**src/rtl/rom_arbiter_pkg.sv**
```systemverilog
`default_nettype none
// ============================================================================
// Module   : rom_arbiter_pkg
// Brief    : Shared types and constants for the instruction-memory arbiter:
//            bus widths, FSM state encodings and master identifiers.
// Revision : 1.0 - initial release
// ============================================================================
package rom_arbiter_pkg;

    // Default bus width (RegBus) for addresses and data
    localparam int ARB_REG_BUS     = 32;
    // Default memory read latency: 1 = registered-output memory
    localparam int ARB_RD_LAT_DEF  = 1;

    // Arbiter FSM states, explicitly encoded
    typedef enum logic [1:0] {
        ARB_IDLE = 2'd0,
        ARB_RD0  = 2'd1,
        ARB_RD1  = 2'd2
    } arb_state_t;

    // Master identifiers; also the value of the round-robin pointer
    localparam logic ARB_M0 = 1'b0;
    localparam logic ARB_M1 = 1'b1;

endpackage
`default_nettype wire

```
**src/rtl/rom_arbiter_rr_arb2.sv**
```systemverilog
`default_nettype none
// ============================================================================
// Module   : rr_arb2
// Brief    : Two-way round-robin arbiter. Combinational one-hot grant from the
//            request vector; the pointer names the master that wins a tie and
//            moves to the other master whenever a grant is taken (advance).
// Revision : 1.0 - initial release
// ============================================================================
module rr_arb2
    import rom_arbiter_pkg::*;
(
    input  logic       clk,
    input  logic       rst,
    input  logic [1:0] req,
    input  logic       advance,
    output logic [1:0] gnt
);

    logic r_ptr;

    // Single requester wins outright; a tie goes to the pointer's master
    always_comb begin
        gnt = 2'b00;
        case (req)
            2'b01:   gnt = 2'b01;
            2'b10:   gnt = 2'b10;
            2'b11:   gnt = (r_ptr == ARB_M0) ? 2'b01 : 2'b10;
            default: gnt = 2'b00;
        endcase
    end

    // Pointer moves to the master that did not receive the grant
    always_ff @(posedge clk) begin
        if (rst) begin
            r_ptr <= ARB_M0;
        end else if (advance) begin
            r_ptr <= gnt[0] ? ARB_M1 : ARB_M0;
        end
    end

endmodule
`default_nettype wire

```
**src/rtl/rom_arbiter.sv**
```systemverilog
`default_nettype none
// ============================================================================
// Module   : rom_arbiter
// Brief    : Shares a single-port instruction memory between the core fetch
//            port (m0, read-only) and a loader/debug port (m1, read/write).
//            Round-robin grant in IDLE only, one read in flight, registered
//            per-master read response. Writes complete in the grant cycle.
// Options  : ROM_ARB_WLOCK_EN - adds wlock input and sticky wr_err output;
//            m1 writes granted under wlock are acknowledged but dropped.
// Revision : 1.0 - initial release
// ============================================================================
module rom_arbiter
    import rom_arbiter_pkg::*;
#(
    parameter int AW     = ARB_REG_BUS,
    parameter int DW     = ARB_REG_BUS,
    parameter int RD_LAT = ARB_RD_LAT_DEF
) (
    input  logic          clk,
    input  logic          rst,
    input  logic          m0_req,
    input  logic [AW-1:0] m0_addr,
    output logic          m0_gnt,
    output logic          m0_rvalid,
    output logic [DW-1:0] m0_rdata,
    input  logic          m1_req,
    input  logic          m1_we,
    input  logic [AW-1:0] m1_addr,
    input  logic [DW-1:0] m1_wdata,
    output logic          m1_gnt,
    output logic          m1_rvalid,
    output logic [DW-1:0] m1_rdata,
    output logic          mem_wen,
    output logic [AW-1:0] mem_w_addr,
    output logic [DW-1:0] mem_w_data,
    output logic          mem_ren,
    output logic [AW-1:0] mem_r_addr,
    input  logic [DW-1:0] mem_r_data,
`ifdef ROM_ARB_WLOCK_EN
    input  logic          wlock,
    output logic          wr_err,
`endif
    output logic          busy
);

    arb_state_t    r_state;
    arb_state_t    w_state_nxt;

    logic [1:0]    w_arb_req;
    logic [1:0]    w_gnt;
    logic          w_can_grant;
    logic          w_any_gnt;
    logic          w_gnt_id;
    logic [AW-1:0] w_gnt_addr;
    logic          w_is_wr;
    logic          w_is_rd;
    logic          w_wr_block;
    logic          w_capture;
    logic          w_cap_id;

    logic          r_rsp_id;
    logic [AW-1:0] r_rsp_addr;
    logic [DW-1:0] r_m0_rdata;
    logic [DW-1:0] r_m1_rdata;

    // Requests only reach the arbiter when idle and out of reset, so no
    // grant (and no pointer movement) can happen while a read is pending.
    assign w_can_grant = (r_state == ARB_IDLE) && !rst;
    assign w_arb_req   = {m1_req, m0_req} & {2{w_can_grant}};

    rr_arb2 u_rr_arb2 (
        .clk     (clk),
        .rst     (rst),
        .req     (w_arb_req),
        .advance (w_any_gnt),
        .gnt     (w_gnt)
    );

    assign w_any_gnt  = |w_gnt;
    assign w_gnt_id   = w_gnt[1];
    assign w_gnt_addr = w_gnt[1] ? m1_addr : m0_addr;
    assign w_is_wr    = w_gnt[1] & m1_we;
    assign w_is_rd    = w_any_gnt & ~w_is_wr;

    assign m0_gnt     = w_gnt[0];
    assign m1_gnt     = w_gnt[1];

    // Write path: only m1 writes, and it completes in the grant cycle
    assign mem_wen    = w_is_wr & ~w_wr_block;
    assign mem_w_addr = m1_addr;
    assign mem_w_data = m1_wdata;

    assign busy       = (r_state != ARB_IDLE);
    assign m0_rdata   = r_m0_rdata;
    assign m1_rdata   = r_m1_rdata;

`ifdef ROM_ARB_WLOCK_EN
    logic r_wr_err;

    assign w_wr_block = wlock;
    assign wr_err     = r_wr_err;

    // Sticky flag: any write attempted under lock, cleared only by reset
    always_ff @(posedge clk) begin
        if (rst) begin
            r_wr_err <= 1'b0;
        end else if (w_is_wr && wlock) begin
            r_wr_err <= 1'b1;
        end
    end
`else
    assign w_wr_block = 1'b0;
`endif

    // FSM state register
    always_ff @(posedge clk) begin
        if (rst) begin
            r_state <= ARB_IDLE;
        end else begin
            r_state <= w_state_nxt;
        end
    end

    // Next state, read-port drive, capture strobe and rvalid decode
    always_comb begin
        w_state_nxt = r_state;
        w_capture   = 1'b0;
        w_cap_id    = r_rsp_id;
        mem_ren     = 1'b0;
        mem_r_addr  = w_gnt_addr;
        m0_rvalid   = 1'b0;
        m1_rvalid   = 1'b0;
        case (r_state)
            ARB_IDLE: begin
                if (w_is_rd) begin
                    mem_ren = 1'b1;
                    if (RD_LAT == 0) begin
                        // Combinational memory: data is valid at the grant edge
                        w_capture   = 1'b1;
                        w_cap_id    = w_gnt_id;
                        w_state_nxt = ARB_RD0;
                    end else begin
                        w_state_nxt = ARB_RD1;
                    end
                end
            end
            ARB_RD1: begin
                // Hold the read request one more cycle for the registered memory
                mem_ren     = 1'b1;
                mem_r_addr  = r_rsp_addr;
                w_capture   = 1'b1;
                w_state_nxt = ARB_RD0;
            end
            ARB_RD0: begin
                m0_rvalid   = (r_rsp_id == ARB_M0);
                m1_rvalid   = (r_rsp_id == ARB_M1);
                w_state_nxt = ARB_IDLE;
            end
            default: begin
                w_state_nxt = ARB_IDLE;
            end
        endcase
        // A response pending at reset is discarded, never presented
        if (rst) begin
            mem_ren   = 1'b0;
            m0_rvalid = 1'b0;
            m1_rvalid = 1'b0;
        end
    end

    // Response register: owner/address at grant, data into the owner's slot
    always_ff @(posedge clk) begin
        if (rst) begin
            r_rsp_id   <= ARB_M0;
            r_rsp_addr <= '0;
            r_m0_rdata <= '0;
            r_m1_rdata <= '0;
        end else begin
            if (w_is_rd) begin
                r_rsp_id   <= w_gnt_id;
                r_rsp_addr <= w_gnt_addr;
            end
            if (w_capture) begin
                if (w_cap_id == ARB_M1) begin
                    r_m1_rdata <= mem_r_data;
                end else begin
                    r_m0_rdata <= mem_r_data;
                end
            end
        end
    end

endmodule
`default_nettype wire
```
**config.mk**
```make
export PLATFORM = ihp-sg13g2
export DESIGN_NAME = rom_arbiter
export DESIGN_NICKNAME = d
export VERILOG_FILES = /design/src/rtl/rom_arbiter_pkg.sv /design/src/rtl/rom_arbiter_rr_arb2.sv /design/src/rtl/rom_arbiter.sv
export SDC_FILE = /design/constraint.sdc
export NUM_CORES = 1
export LEC_CHECK = 0
export ABC_CLOCK_PERIOD_IN_PS = 1000
export BUFFER_PORTS_ARGS = -buffer_cell sg13g2_buf_1
export CAP_MARGIN = 0
export CORE_UTILIZATION = 40
export DETAILED_ROUTE_END_ITERATION = 10
export PLACE_DENSITY = 0.7
export SYNTH_ARGS = -nofsm -noshare
export SYNTH_HDL_FRONTEND = slang
export SYNTH_SLANG_ARGS = --single-unit
```
**constraint.sdc**
```tcl
create_clock -name clk -period 1 [get_ports clk]
set_input_delay 0.1 -clock clk [delete_from_list [all_inputs] [get_ports clk]]
set_output_delay 0.1 -clock clk [all_outputs]
set_load 0.01 [all_outputs]
```
==> flow_summary.ini, run 1 <==
[logic_synthesis]
synth_seq_cells = 100
yosys_warnings = 1
synth_comb_area_leader = simple AND/OR/NAND/NOR gates
synth-simple-area-share = 0.377
synthMuxAreaShare = 0
ys_types = 27
yosysTopAreaCell = dfrbpq_1
synth_xor_area_frac = 0
ys_seq_area_frac = 0.414
ys_top_cells_by_area = dfrbpq_1 (41%), nand2_1 (12%), nor4_2 (10%)
synth_compound_area_frac = 0.0776
syn_inst = 816
syn-cell-area_um2 = 11800
syn_avg_cell_area_um2 = 14.5
synth_top_cell_area_share = 0.414

[clock_network]
clock_sinks = 100
cts_buffer_depth = 2
cts_tree = done
cts-root-buf = buf_8
h-tree-depth = 4
clk-insertion-delay-late_ns = 0.30
numCtsBuffers = 17
clk_pin_slew_worst_paths_ns = 0.03

[final_layout]
diodes = 0
finalNetCount = 1365
finalNonFillerCells = 1242
syn2layout_area_growth_pct = 51.2
layout-drive-gt1-share = 0.296

[critical_path]
critPathBufInv = 8
cp.depth = 10
ff2ff_path_depth = 8
cp_slowest_cell = dfrbpq_2
cp_top_family = buffers and inverters
path_max_fanout = 4
slowest_delay_ns = 0.19
critPathLaunchType = flip-flop
cp.arrival_ns = 1.29
worstSetupPathType = reg2out
crit_start = r_state[1]
required_ns = 0.90
crit_top_cell = buf_1
r2r_start = r_state[1]
crit_chain = buf_1 -> buf_8 -> buf_2 -> buf_1 -> buf_1 -> buf_1 -> buf_1 -> nor3_2 -> and2_1 -> buf_2
end_kind = primary output

[route]
dr.pass1.iters = 4
drt_iter0_markers = 357
drc = 0
avgRoutedWirePerCell_um = 26.2
route.metal4.wl_mm = 1.12
ant_nets = 0
routed_wl_mm = 32.5
metal2_length_mm = 17.6
route.metal3.wl_mm = 13.9
vias = 6849
via_per_inst = 5.51

[power]
vdd_drop_max_v = 0.00871
p_leak_nw = 852
powerDensity_nw_per_um2 = 656
power_mw = 11.7

[timing]
fin_skew_ns = 0.00372
setup_slack_ns = -0.386
tightest_slew_ns = 0.236
finalHoldViolCount = 0
fmax_mhz = 722
rsz0062_at_grt = yes
finalSetupViolations = 137
drv_fanout = 1
finalCritPeriodShare = 1.39
fin_crit_ns = 1.39
slew_headroom = 0.906
slew_violations = 0
final.setup.tns_ns = -22.95

[grt]
grt_pass1_vias = 7130
antenna_found_initial = 0
grt_remaining_overflow = 0
grt_start_max_net_pins = 17
grt_pass1_wl_mm = 48.3
track_usage = 0.0980

[placed_design]
post-dp-hpwl_mm = 24.0
place_inst = 1160
io_buffers = 235
gp_congestion = 0.568

[outcome]
violations = max-fanout violations, negative setup slack
status = finished, violations left

[floorplanning]
nWellTaps = 0
die-height_um = 207
core_area_um2 = 29100
die_x_um = 207
start_util = 0.406
rows = 45
ioPinCount = 300
die_area_um2 = 42800

[hold_path]
worstHoldStart = mem_r_data[1]
worstHoldPathType = in2reg
worstHoldPathCells = 3

[job]
maxCapViolations = 0
-- worst register-to-register path, delay by kind of cell (launching register included) --
kind                   cells  stage delay, ns
buffers and inverters      4            0.38
AND/OR/NAND/NOR            4            0.45
flip-flops                 1            0.19
-- metrics by stage --
step / worst slack, ns / hold slack (ns) / utilization / area [µm²]
6_report: -0.386 / 0.0149 / 0.613 / 17900
5_1_grt: -0.480 / 0.00329 / 0.613 / 17900
4_1_cts: -0.359 / 0.000933 / 0.599 / 17500
3_5_place_dp: -0.190 / 0.200 / 0.506 / 14800
3_3_place_gp: -0.103 / 0.200 / 0.506 / 14800
2_1_floorplan: 0.00553 / 0.206 / - / 12500
-- synth_stat cells (all sizes together) --
cell type	number
a21oi	99
a221oi	1
and2	5
and3	32
buf	138
dfrbpq	100
inv	37
nand2	195
nand2b	3
nand3	65
nor2	36
nor2b	2
nor3	35
nor4	64
or2	3
tiehi	1
-- what timing repair did --
action	4_1_cts	5_1_grt
setup buffers	15	9
endpoints found under the setup margin	130	137
pin swaps	88	54
hold buffers	31	0
endpoints found under the hold margin	62	0
resized for setup	216	58
-- report_power, final --
part / switching [mW] / total, mW / internal, mW
Clock: 1.26 / 3.69 / 2.43
Sequential: 0.0911 / 5.78 / 5.69
Combinational: 1.13 / 2.25 / 1.12
Total: 2.48 / 11.7 / 9.24
-- area by class of cell --
cell class                      instances  area [µm²]
Fill cell                            1488       11300
Multi-Input combinational cell        540        6010
Timing Repair Buffer                  436        5190
Inverter                               37         232
Tie cell                              100         726
Sequential cell                       100        4900
Clock inverter                         12        65.3
Clock buffer                           17         749
-- cell usage in the layout, fill, tap and decap left out, types with 5 or more instances in the layout --
cell	n
buf_1	259
nand2_1	121
tiehi	100
dfrbpq_1	97
nand2_2	74
nand3_1	65
buf_2	64
nor4_2	63
a21oi_2	55
buf_8	50
inv_1	47
a21oi_1	44
buf_16	35
nor2_1	34
nor3_1	33
and3_1	32
dlygate4sd3_1	31
buf_4	14
and2_1	5
-- state kept, by name, summed over array words and instances, names as in the netlist --
| register | count |
|---|---|
| r_rsp_id | 1 |
| u_rr_arb2.r_ptr | 1 |
| m0_rdata | 32 |
| r_rsp_addr | 32 |
| m1_rdata | 32 |
| r_state | 2 |
-- kinds of logic after synthesis --
logic type | count (synthesis)
simple gates | 440
compound gates | 100
other cells | 1
flops | 100
buf+inv | 175
-- layer usage --
layer | share of wire | global-route usage
Metal5 | 0 | 0
Metal3 | 0.43 | 0.149
Metal4 | 0.035 | 0.00604
Metal2 | 0.54 | 0.248
-- worst paths after layout --
kind	endpoint	slack (ns)
max	m0_rvalid	-0.39
min	m0_rdata[1]	0.01
max reg2reg	r_rsp_addr[19]	-0.15
min reg2reg	m1_rdata[22]	0.29
No activity file was read; power rests on OpenSTA's default activity.
==> run 2, diff against run 1 <==
==> constraint.sdc (replaced) <==
create_clock -name clk -period 1 [get_ports clk]
set_input_delay 0.15 -clock clk [delete_from_list [all_inputs] [get_ports clk]]
set_output_delay 0.15 -clock clk [all_outputs]
set_load 0.01 [all_outputs]
==> run 2 against run 1 <==
Compared with the run above:
- worst setup slack got worse by 0.043 ns
- critical path depth is 1 lower
- largest cell class unchanged
- cell count fell by 1.6%
- non-clock buffer count fell by 20
- first-iteration DRC count shrank 19%
- sequential power is essentially flat
- wire length shrank 6.1%
- the run still ends with max-fanout violations, negative setup slack unresolved
- die area stayed put
- combinational power down 6%
- total power is 1.4% lower
- clock-buffer cell count did not move
==> flow_summary.ini, run 2 (synthesis results as in run 1) <==
[critical_path]
cp_top_family = buffers and inverters
path_max_fanout = 8
crit_chain = nor3_2 -> nand3_1 -> buf_8 -> inv_16 -> buf_16 -> buf_16 -> nand2_2 -> nand3_1 -> buf_2
cp.arrival_ns = 1.28
r2r_start = u_rr_arb2.r_ptr
slowest_delay_ns = 0.19
cp.depth = 9
r2r_setup_slack_ns = -0.17
ff2ff_path_depth = 13
cp_slowest_cell = dfrbpq_2
required_ns = 0.85
critPathLaunchType = flip-flop
r2r-end = u_rr_arb2.r_ptr
end_kind = primary output
worstSetupPathType = reg2out
critPathBufInv = 5

[clock_network]
h-tree-depth = 4
clock_sinks = 100
cts_hold_buf = 0
clk-insertion-delay-late_ns = 0.30
clk_pin_slew_worst_paths_ns = 0.03
cts_buffer_depth = 2
cts_tree = done
numCtsBuffers = 17
cts-root-buf = buf_8

[route]
via_per_inst = 5.35
route.metal3.wl_mm = 13.1
drc = 0
ant_nets = 0
routed_wl_mm = 30.6
vias = 6537
metal2_length_mm = 16.7
avgRoutedWirePerCell_um = 25.0
route.metal4.wl_um = 735
dr.pass1.iters = 5
drt_iter0_markers = 290

[timing]
slew_headroom = 0.901
fin_skew_ns = 0.00562
rsz0062_at_grt = yes
finalHoldViolCount = 0
finalSetupViolations = 138
finalCritPeriodShare = 1.43
drv_fanout = 1
fin_crit_ns = 1.43
setup_slack_ns = -0.429
slew_violations = 0
tightest_slew_ns = 0.249
fmax_mhz = 700

[final_layout]
finalNetCount = 1345
final_cell_mix = buf_1 (264), nand2_1 (154), tiehi (100), dfrbpq_1 (98), a21oi_1 (70)
diodes = 0
finish.instance_area_um2 = 17000
fillers = 1603
syn2layout_area_growth_pct = 44.1
layout_commonest_cell = buf_1
layout-drive-gt1-share = 0.261

[placed_design]
gp_congestion = 0.559
post-dp-hpwl_mm = 23.8
place_area_um2 = 14900
post-place-ws_ns = -0.226
io_buffers = 235

[job]
maxCapViolations = 0

[power]
p_switching_mw = 2.39
powerDensity_nw_per_um2 = 678
p_leak_nw = 879
power_frac_seq = 0.500
vdd_drop_max_v = 0.0146
p_comb_frac = 0.183
p_int_mw = 9.16
p_clk_frac = 0.317
swShare = 0.207

[hold_path]
worstHoldStart = mem_r_data[9]
worstHoldPathCells = 3
hold_end = m1_rdata[9]
worstHoldPathType = in2reg

[floorplanning]
nWellTaps = 0
core_area_um2 = 29100
die-height_um = 207
start_util = 0.406
rows = 45
ioPinCount = 300
die_area_um2 = 42800
die_x_um = 207

[outcome]
violations = max-fanout violations, negative setup slack
status = finished, violations left

[grt]
grt_pass1_vias = 6829
antenna_found_initial = 0
track_usage = 0.0911
grt_pass1_wl_mm = 45.0
grt_remaining_overflow = 0
grt_start_max_net_pins = 17
==> run 2: how the worst max path moves through the flow <==
| stage | from | to |
|---|---|---|
| after global routing | r_state[1] | mem_r_addr[18] |
| after detailed placement | r_state[1] | mem_r_addr[19] |
| after CTS | r_state[0] | mem_r_addr[16] |
| after global placement | r_state[0] | m0_rdata[6] |
| final | r_state[1] | mem_r_addr[18] |
| after floorplan | r_state[1] | r_rsp_addr[12] |
==> run 2: cell type report <==
cell class	instances	area, µm²	share of cell area
clock buffer	17	749	0.0440
clock inverter	12	65.3	0.00383
inverter	37	230	0.0135
multi-input combinational	540	5760	0.338
sequential	100	4900	0.288
tie	100	726	0.0426
timing repair buffer	416	4610	0.270
==> run 2: worst min-delay path, cell delays in order <==
cell and delay, ns:
buf_1 0.06, nand2_1 0.03, a21oi_1 0.05
==> run 2: timing repair <==
action,CTS,global route
pin swaps,66,21
setup buffers,24,26
gates resized for setup,117,86
endpoints found under the hold margin,0,0
setup endpoints to repair,133,138
==> run 2: stage by stage <==
stage | hold WS, ns | util | setup TNS, ns | instances | total power, mW
CTS | 0.00319 | 0.562 | -25.89 | 1208 | 11.4
global placement | 0.281 | 0.510 | -8.54 | 1156 | 7.52
finish | 0.0270 | 0.585 | -21.39 | 1222 | 11.6
floorplan | 0.256 | - | 0 | 915 | 6.82
global route | 0.00307 | 0.585 | -30.64 | 1222 | 12.0
detailed placement | 0.285 | 0.510 | -11.71 | 1157 | 7.55
==> run 2: power by group through the flow <==
stage               logic (mW)  clock network (mW)  registers, mW
floorplan                 1.01                   0           5.82
global placement          1.70                   0           5.81
detailed placement        1.73                   0           5.82
CTS                       1.92                3.72           5.77
global route              2.29                3.89           5.79
finish                    2.11                3.67           5.77
==> run 2: layer usage <==
layer   share of wire  GRT usage  up-vias
Metal2           0.55      0.228     2949
Metal4          0.024    0.00156        0
Metal5              0          0        -
Metal1              -          -     3475
Metal3           0.43      0.143      113
==> run 3, diff against run 2 <==
--- a/config.mk
+++ b/config.mk
@@ -8,9 +8,11 @@
 export ABC_CLOCK_PERIOD_IN_PS = 1000
 export BUFFER_PORTS_ARGS = -buffer_cell sg13g2_buf_1
 export CAP_MARGIN = 0
+export CORE_MARGIN = 18
 export CORE_UTILIZATION = 40
+export CTS_BUF_LIST = sg13g2_buf_16
 export DETAILED_ROUTE_END_ITERATION = 10
-export PLACE_DENSITY = 0.7
+export PLACE_DENSITY = 0.68
 export SYNTH_ARGS = -nofsm -noshare
 export SYNTH_HDL_FRONTEND = slang
 export SYNTH_SLANG_ARGS = --single-unit
==> run 3 against run 2 <==
Compared with the run above:
- the run still ends with max-fanout violations, negative setup slack unresolved
- design area grew 0.88%
- total power grew 1.1%
- clock skew shrank 0.0025 ns
- sequential power is essentially flat
- critical path depth shrank 2
- register-to-register slack gained 0.08 ns
- via count shrank 0.34%
- clock-buffer cell count is the same
- critical path type unchanged
- critical endpoint is now mem_r_addr[19]
==> flow_summary.ini, run 3 (synthesis results as in run 1) <==
[outcome]
status = finished, violations left
violations = max-fanout violations, negative setup slack

[critical_path]
end_kind = primary output
critPathLaunchType = flip-flop
r2r_setup_slack_ns = -0.09
r2r-end = r_rsp_addr[16]
r2r_start = r_state[0]
worstSetupPathType = reg2out
cp.arrival_ns = 1.18
required_ns = 0.85
path_max_fanout = 8
ff2ff_path_depth = 7
crit_start = r_state[0]

[hold_path]
worstHoldStart = mem_r_data[28]
worstHoldPathCells = 3
worstHoldPathType = in2reg
hold_end = m0_rdata[28]

[timing]
fin_crit_ns = 1.33
hold_slack_ns = 0.108
setup_slack_ns = -0.326
slew_violations = 0
finalHoldViolCount = 0
slew_headroom = 0.886
fin_skew_ns = 0.00307
fmax_mhz = 754
drv_fanout = 1
rsz0062_at_grt = yes
tightest_slew_ns = 0.285
finalSetupViolations = 125
finalCritPeriodShare = 1.33

[floorplanning]
nWellTaps = 0
die_area_um2 = 43200
ioPinCount = 300
start_util = 0.406
rows = 45
core_area_um2 = 29100
die-height_um = 208
die_x_um = 208

[route]
dr.pass1.iters = 4
top_layer = Metal4
avgRoutedWirePerCell_um = 25.2
metal2_length_mm = 16.3
routed_wl_mm = 30.5
drc = 0
ant_nets = 0
drt_iter0_markers = 331
route.metal4.wl_um = 465
vias = 6515
via_per_inst = 5.38
route.metal3.wl_mm = 13.7

[placed_design]
place_area_um2 = 14800
post-dp-hpwl_mm = 24.0
io_buffers = 235
gp_congestion = 0.563

[final_layout]
syn2layout_area_growth_pct = 45.4
layout_commonest_cell = buf_1
diodes = 0
final_cell_mix = buf_1 (252), nand2_1 (150), tiehi (100), dfrbpq_1 (98), a21oi_1 (81)
layout-drive-gt1-share = 0.260
finalNetCount = 1333
finish.instance_area_um2 = 17200

[grt]
grt_pass1_wl_mm = 45.2
antenna_found_initial = 0
track_usage = 0.0906
grt_start_max_net_pins = 17
grt_remaining_overflow = 0
grt_pass1_vias = 6803

[job]
maxCapViolations = 0

[clock_network]
cts-root-buf = buf_16
numCtsBuffers = 17
cts_hold_buf = 0
clock_sinks = 100
cts_tree = done
h-tree-depth = 4
clk_pin_slew_worst_paths_ns = 0.03
clk-insertion-delay-late_ns = 0.22
cts_buffer_depth = 2

[power]
vdd_drop_max_v = 0.0128
powerDensity_nw_per_um2 = 679
p_leak_nw = 871
power_mw = 11.7
## run 3: cell count changes in the layout (fill, tap and decap cells not counted), moves of 4 or more
cell | before | now
nor2_2 | 5 | 11
nand2_2 | 41 | 45
nand2_1 | 154 | 150
a21oi_2 | 29 | 18
buf_1 | 264 | 252
buf_8 | 58 | 49
buf_16 | 27 | 38
nor2_1 | 31 | 25
a21oi_1 | 70 | 81
## run 3: worst max path at each step
stage,to,slack (ns),depth (start not counted)
final,mem_r_addr[19],-0.33,7
after global routing,mem_r_addr[31],-0.43,7
after CTS,mem_r_addr[6],-0.35,8
after detailed placement,r_rsp_addr[3],-0.19,6
after global placement,r_rsp_addr[3],-0.15,6
after floorplan,r_rsp_addr[12],0.006,6
## run 3: worst max-delay path, stage by stage, from the launching register on
cell	delay, ns
dfrbpq_2	0.18
nor3_2	0.14
nand3_1	0.15
buf_8	0.15
buf_8	0.09
nand3_1	0.05
nand3_1	0.09
buf_2	0.10
## run 3: area by class of cell
class | instances | area (µm²)
repair buffers | 404 | 4760
clock buffers | 17 | 771
inverters | 37 | 230
clock inverters | 12 | 65.3
flip-flops and latches | 100 | 4900
multi-input cells | 540 | 5740
tie cells | 100 | 726
fillers | 1594 | 12000
## run 3: stage by stage
stage,setup WS (ns),util,instances,setup TNS [ns]
detailed placement,-0.188,0.508,1153,-13.70
finish,-0.326,0.590,1210,-13.54
CTS,-0.347,0.553,1194,-15.79
global placement,-0.149,0.508,1153,-10.43
floorplan,0.00553,-,915,0
global route,-0.429,0.590,1210,-22.80
## run 3: where the power goes
group	switching (mW)	internal, mW
combinational	1.08	1.09
clock	1.24	2.49
sequential	0.0908	5.69
## run 3: timing repair
item | CTS | global route
gates resized for setup | 70 | 140
setup endpoints to repair | 132 | 137
pin swaps | 57 | 59
setup buffers | 13 | 18
gates cloned | 0 | 0
## run 3: routing by layer
| metal | vias up | track usage |
|---|---|---|
| Metal2 | 2964 | 0.219 |
| Metal3 | 103 | 0.150 |
| Metal4 | 0 | 0.000516 |
| Metal5 | - | 0 |
| Metal1 | 3448 | - |
